File: config.mk
export PLATFORM = ihp-sg13g2
export DESIGN_NAME = frame_stream_mux
export DESIGN_NICKNAME = d
export VERILOG_FILES = /design/src/rtl/frame_stream_mux.sv
export SDC_FILE = /design/constraint.sdc
export NUM_CORES = 1
export LEC_CHECK = 0
export ABC_AREA = 1
export BUFFER_PORTS_ARGS = -buffer_cell sg13g2_buf_2
export CAP_MARGIN = 20
export CELL_PAD_IN_SITES_DETAIL_PLACEMENT = 1
export CELL_PAD_IN_SITES_GLOBAL_PLACEMENT = 2
export CORE_UTILIZATION = 27
export CTS_CLUSTER_SIZE = 6
export DETAILED_ROUTE_END_ITERATION = 10
export PLACE_DENSITY = 0.83
export SYNTH_ARGS = -nofsm -noshare
export SYNTH_HDL_FRONTEND = slang
export SYNTH_SLANG_ARGS = --single-unit
File: constraint.sdc
create_clock -name clk -period 1.8 [get_ports clk]
set_clock_uncertainty 0.1 [all_clocks]
set_input_delay 0.18 -clock clk [delete_from_list [all_inputs] [get_ports clk]]
set_output_delay 0.18 -clock clk [all_outputs]
set_load 0.005 [all_outputs]
File: src/rtl/frame_stream_mux.sv
// Frame-aware stream selector with synchronised select/shift and pixel windowing.
// Optional statistics counters enabled by FRAME_STREAM_MUX_STATS_EN.
module frame_stream_mux #(
  parameter int N_CH    = 3,
  parameter int SEL_W   = 2,
  parameter int DATA_W  = 10,
  parameter int OUT_W   = 8,
  parameter int SHIFT_W = 2
) (
  input  logic                     clk,
  input  logic                     reset,
  input  logic [SEL_W-1:0]         sel,
  input  logic [SHIFT_W-1:0]       shift,
  input  logic [N_CH-1:0]          in_valid,
  input  logic [N_CH*DATA_W-1:0]   in_data,
  input  logic [N_CH-1:0]          in_sop,
  input  logic [N_CH-1:0]          in_eop,
  output logic                     out_valid,
  output logic                     out_sop,
  output logic                     out_eop,
  output logic [OUT_W-1:0]         out_data,
  output logic [SEL_W-1:0]         active_ch,
  output logic                     in_frame,
  output logic [15:0]              frame_cnt,
  output logic [15:0]              err_cnt
);

  localparam int MAX_S = DATA_W - OUT_W;
  localparam logic [SHIFT_W-1:0] MAX_S_W = SHIFT_W'(MAX_S);

  typedef enum logic {IDLE, IN_FRAME} state_e;

  state_e             state_q, state_d;
  logic [SEL_W-1:0]   sel_m_q, sel_s_q;
  logic [SHIFT_W-1:0] shift_m_q, shift_s_q;
  logic [SEL_W-1:0]   active_ch_q, active_ch_d;
  logic [SHIFT_W-1:0] shift_lat_q, shift_lat_d;
  logic               out_valid_q, out_valid_d;
  logic               out_sop_q, out_sop_d;
  logic               out_eop_q, out_eop_d;
  logic [OUT_W-1:0]   out_data_q, out_data_d;

  logic [SEL_W-1:0]   req_ch, cur_ch;
  logic [SHIFT_W-1:0] cur_shift, s_eff;
  logic               beat_v, beat_sop, beat_eop;
  logic [DATA_W-1:0]  pix, shifted;
  logic [OUT_W-1:0]   pix_out;

  // Out-of-range selects fall back to channel 0
  assign req_ch    = (int'(sel_s_q) >= N_CH) ? '0 : sel_s_q;
  assign cur_ch    = (state_q == IDLE) ? req_ch : active_ch_q;
  assign cur_shift = (state_q == IDLE) ? shift_s_q : shift_lat_q;

  assign beat_v   = in_valid[cur_ch];
  assign beat_sop = in_sop[cur_ch];
  assign beat_eop = in_eop[cur_ch];
  assign pix      = in_data[cur_ch*DATA_W +: DATA_W];

  assign s_eff   = (cur_shift > MAX_S_W) ? MAX_S_W : cur_shift;
  assign shifted = pix >> s_eff;
  assign pix_out = (|(shifted >> OUT_W)) ? '1 : shifted[OUT_W-1:0];

  always_comb begin
    state_d     = state_q;
    active_ch_d = active_ch_q;
    shift_lat_d = shift_lat_q;
    out_valid_d = 1'b0;
    out_sop_d   = 1'b0;
    out_eop_d   = 1'b0;
    out_data_d  = out_data_q;
    if (beat_v) begin
      unique case (state_q)
        IDLE: begin
          if (beat_sop) begin
            out_valid_d = 1'b1;
            out_sop_d   = 1'b1;
            out_eop_d   = beat_eop;
            out_data_d  = pix_out;
            active_ch_d = req_ch;
            shift_lat_d = shift_s_q;
            if (!beat_eop) state_d = IN_FRAME;
          end
        end
        IN_FRAME: begin
          out_valid_d = 1'b1;
          out_sop_d   = beat_sop;
          out_eop_d   = beat_eop;
          out_data_d  = pix_out;
          if (beat_eop) state_d = IDLE;
        end
        default: ;
      endcase
    end
  end

  always_ff @(posedge clk) begin
    if (reset) begin
      state_q     <= IDLE;
      sel_m_q     <= '0;
      sel_s_q     <= '0;
      shift_m_q   <= '0;
      shift_s_q   <= '0;
      active_ch_q <= '0;
      shift_lat_q <= '0;
      out_valid_q <= 1'b0;
      out_sop_q   <= 1'b0;
      out_eop_q   <= 1'b0;
      out_data_q  <= '0;
    end else begin
      state_q     <= state_d;
      sel_m_q     <= sel;
      sel_s_q     <= sel_m_q;
      shift_m_q   <= shift;
      shift_s_q   <= shift_m_q;
      active_ch_q <= active_ch_d;
      shift_lat_q <= shift_lat_d;
      out_valid_q <= out_valid_d;
      out_sop_q   <= out_sop_d;
      out_eop_q   <= out_eop_d;
      out_data_q  <= out_data_d;
    end
  end

  assign out_valid = out_valid_q;
  assign out_sop   = out_sop_q;
  assign out_eop   = out_eop_q;
  assign out_data  = out_data_q;
  assign active_ch = active_ch_q;
  assign in_frame  = (state_q == IN_FRAME);

`ifdef FRAME_STREAM_MUX_STATS_EN
  logic        frame_inc, err_inc;
  logic [15:0] frame_cnt_q, frame_cnt_d;
  logic [15:0] err_cnt_q, err_cnt_d;

  // Errors: headless beat in IDLE, or a restart sop inside a frame
  assign frame_inc = out_valid_d && beat_eop;
  assign err_inc   = beat_v &&
                     ((state_q == IDLE) ? !beat_sop : beat_sop);

  always_comb begin
    frame_cnt_d = frame_cnt_q;
    err_cnt_d   = err_cnt_q;
    if (frame_inc && frame_cnt_q != 16'hFFFF)
      frame_cnt_d = frame_cnt_q + 16'd1;
    if (err_inc && err_cnt_q != 16'hFFFF)
      err_cnt_d = err_cnt_q + 16'd1;
  end

  always_ff @(posedge clk) begin
    if (reset) begin
      frame_cnt_q <= '0;
      err_cnt_q   <= '0;
    end else begin
      frame_cnt_q <= frame_cnt_d;
      err_cnt_q   <= err_cnt_d;
    end
  end

  assign frame_cnt = frame_cnt_q;
  assign err_cnt   = err_cnt_q;
`else
  assign frame_cnt = '0;
  assign err_cnt   = '0;
`endif

endmodule
==> metrics.log <==
[metrics] Routed Antenna Nets: 0
[metrics] final setup violating endpoints: 0
[metrics] Top Family by Delay on Critical Path: simple AND/OR/NAND/NOR gates
[metrics] master cell of the clock root buffer: sg13g2_buf_4
[metrics] peak per-stage delay on the critical path: 0.31 ns
[metrics] number of max-fanout violations in the final report: 0
[metrics] ratio of final minimum period to clock period: 86.1%
[metrics] Port Buf Inserts: 58
[metrics] sort of element at the start of the critical path: register
[metrics] Switching Share: 25.3%
[metrics] Crit path required time: 1.77 ns
[metrics] post-synthesis instance total: 246
[metrics] WL per Instance: ~22 um
[metrics] critical path peak fanout: 8
[metrics] vias in the first global route: 1804
[metrics] Core Box Area: 10800 um^2
[metrics] worst supply voltage drop on vdd: 4.09 mV
[metrics] CP Cell Sequence: inv_8, nand2_1, nand2_2, nand2b_1, nand3_1, nand2_1, nand3_1, o21ai_1, a21oi_1
[metrics] DIE HEIGHT: 141 um
[metrics] setup total negative slack: 0 ns
[metrics] slowest cell on the critical path: sg13g2_dfrbpq_1
[metrics] Synth-to-Final Area Change: 24.8%
[metrics] unrepaired setup endpoints after global routing: no
[metrics] insertion delay to the later sink of the worst-skew pair: between 0.15 and 0.2 ns
[metrics] Vias per Instance: 4.66
[metrics] I/O pin count: 91
[metrics] maximum clock insertion buffer count: 2
[metrics] number of buffers inserted during clock tree synthesis: 5
[metrics] Filler cells: 864
[metrics] number of max-cap violations: 0
[metrics] number of antenna violations at the first check in global routing: 0
[metrics] number of sinks on the clock net: 24
[metrics] flop and latch count out of synthesis: 24
[metrics] number of cell instances on the worst register-to-register path: 9
[metrics] Crit. path cell count: 9
[metrics] fraction of layout cells with a size suffix above 1: between 20% and 30%
[metrics] Mean Syn Cell Area: approximately 12 um^2
[metrics] unique cell type count in the Yosys netlist: 24
[metrics] number of nets at the end of the flow: 381
[metrics] post-cts hold buffer count: 0
[metrics] final wirelength: 7490 um
[metrics] top achievable clock speed: 645 MHz
[metrics] drt pass-1 iters: 4
[metrics] crit path DAT: roughly 1.5 ns
[metrics] CP Buf/Inv Count: 1
[metrics] Die Outline Area: 20000 um^2
[metrics] Worst Setup Path Type: reg -> reg
[metrics] initial cell density of the core: 28.2%
[metrics] count of inserted tapcells: 0
[metrics] H-tree levels: 2
[metrics] RD Place Congestion: roughly 0.53
[metrics] number of diodes added for antenna fixing: 0
[metrics] multi-input gate area in the final layout: 1410 um^2
[metrics] post-synthesis instance area: 3060 um^2
[metrics] Synthesis Warnings: 1
[metrics] path category of the worst min-delay check: in -> reg
[metrics] minimum clock period after layout: ~1.6 ns
[metrics] Final Core Density: between 30% and 40%
[metrics] Reg area: between 1000 and 1500 um^2
[metrics] power per standard cell area: around 380 nW/um^2
[metrics] status: complete, no violations
[metrics] die extent in x: 141 um
[metrics] total number of vias: 1557
[metrics] number of rows created at floorplan: 27
[metrics] hold path cells: 2
[metrics] post-cts repair resize count: 0
[metrics] GRT Util Overall: 5.11%
[metrics] Detailed Route Iter0 Violations: 55
[metrics] CTS tree: built
[metrics] part of the Yosys area used for sequential elements: 38.5%
[metrics] count of pins over their slew limit: 0
[metrics] sw power: 0.000370 W
[metrics] part of the total power dissipated in combinational logic: 28.2%
[metrics] relative slew slack: 87.4%
[metrics] Clk pin slew, worst setup/hold paths: 0.04 ns
[metrics] endpoint class of the critical path: register
[metrics] global-route wire length before repair: around 11000 um
[metrics] setup fix buffers added after clock tree synthesis: 0
[metrics] part of the power in the clock network: 14.7%
[metrics] number of design rule violations left after detail routing: 0
[metrics] Pint: 0.00109 W
[metrics] relative contribution of sequential cells to total power: 57.0%
[metrics] maximum number of pins on one net before global-route repair: 9
[metrics] slew at the pin with the worst max-slew slack: 0.315 ns
[metrics] Fin Hold WS: 0.0390 ns
[metrics] leakage power: around 420 nW
[metrics] remaining global-route overflow: 0
[metrics] Detailed Place HPWL: approximately 6600 um
[metrics] final hold violation count: 0
synth_stat cells, drive strengths merged:
| cell | count | area, um^2 |
|---|---|---|
| a21o | 1 | 12.7 |
| a21oi | 13 | 134 |
| a22oi | 2 | 21.7 |
| and2 | 1 | 9.07 |
| buf | 38 | 299 |
| dfrbpq | 24 | 1180 |
| inv | 24 | 156 |
| nand2 | 35 | 294 |
| nand2b | 18 | 163 |
| nand3 | 41 | 372 |
| nor2 | 21 | 167 |
| nor2b | 14 | 127 |
| nor3 | 2 | 18.1 |
| o21ai | 10 | 90.7 |
| tiehi | 1 | 7.26 |
| tielo | 1 | 7.26 |
per-stage QoR:
step	worst slack [ns]	instance area, um^2	std cells	total power (W)
5_1_grt	0.0282	3810	334	0.00156
3_3_place_gp	0.286	3740	329	0.00125
2_1_floorplan	0.526	3450	300	0.00113
6_report	0.250	3810	334	0.00146
3_5_place_dp	0.229	3740	329	0.00126
4_1_cts	0.215	3810	334	0.00148
area by class of cell:
class                   count  share of cell area [%]
multi-input cells         158                    37.0
flip-flops and latches     24                    30.8
repair buffers             67                    15.5
tie cells                  56                    10.7
inverters                  24                    4.09
clock buffers               5                    1.90
layout by cell type (no fill, tap or decap):
cell,instances
sg13g2_a21o_1,1
sg13g2_a21oi_1,10
sg13g2_a21oi_2,3
sg13g2_a22oi_1,2
sg13g2_and2_1,1
sg13g2_buf_1,9
sg13g2_buf_2,58
sg13g2_buf_4,5
sg13g2_dfrbpq_1,24
sg13g2_inv_1,20
sg13g2_inv_2,1
sg13g2_inv_4,2
sg13g2_inv_8,1
sg13g2_nand2_1,24
sg13g2_nand2_2,11
sg13g2_nand2b_1,18
sg13g2_nand3_1,41
sg13g2_nor2_1,17
sg13g2_nor2_2,4
sg13g2_nor2b_1,14
sg13g2_nor3_1,2
sg13g2_o21ai_1,10
sg13g2_tiehi,24
sg13g2_tielo,32
state kept, by name, summed over array words and instances (netlist names):
name and flops:
sel_m_q 2, active_ch 2, out_sop 1, sel_s_q 2
shift_m_q 2, out_eop 1, out_data 8, in_frame 1
shift_lat_q 2, shift_s_q 2, out_valid 1
per-layer routing:
metal   up-vias  GRT usage, %  share of wire, %  routed length (um)
Metal5        -             0                 0                   0
Metal4        0             0               1.6                 118
Metal3       12          8.28                45                3340
Metal2      653          12.6                54                4040
Metal1      892             -                 -                   -
logic make-up after synthesis:
family / share of synthesized area (%)
simple gates: 37.6
buf+inv: 14.9
compound gates: 8.49
flops: 38.5
other cells: 0.475
power by group through the flow:
stage	logic, W	clock network [W]	registers (W)
detailed placement	0.000416	0	0.000843
finish	0.000413	0.000215	0.000833
global placement	0.000409	0	0.000843
CTS	0.000417	0.000227	0.000834
global route	0.000473	0.000245	0.000838
floorplan	0.000291	0	0.000841
final timing paths:
| path | from | endpoint | slack (ns) |
|---|---|---|---|
| max | in_frame | active_ch[1] | 0.25 |
| min | shift[0] | shift_m_q[0] | 0.04 |
| max reg2reg | in_frame | active_ch[1] | 0.25 |
| min reg2reg | shift_m_q[0] | shift_s_q[0] | 0.16 |
Power figures use the tool's default switching activity.
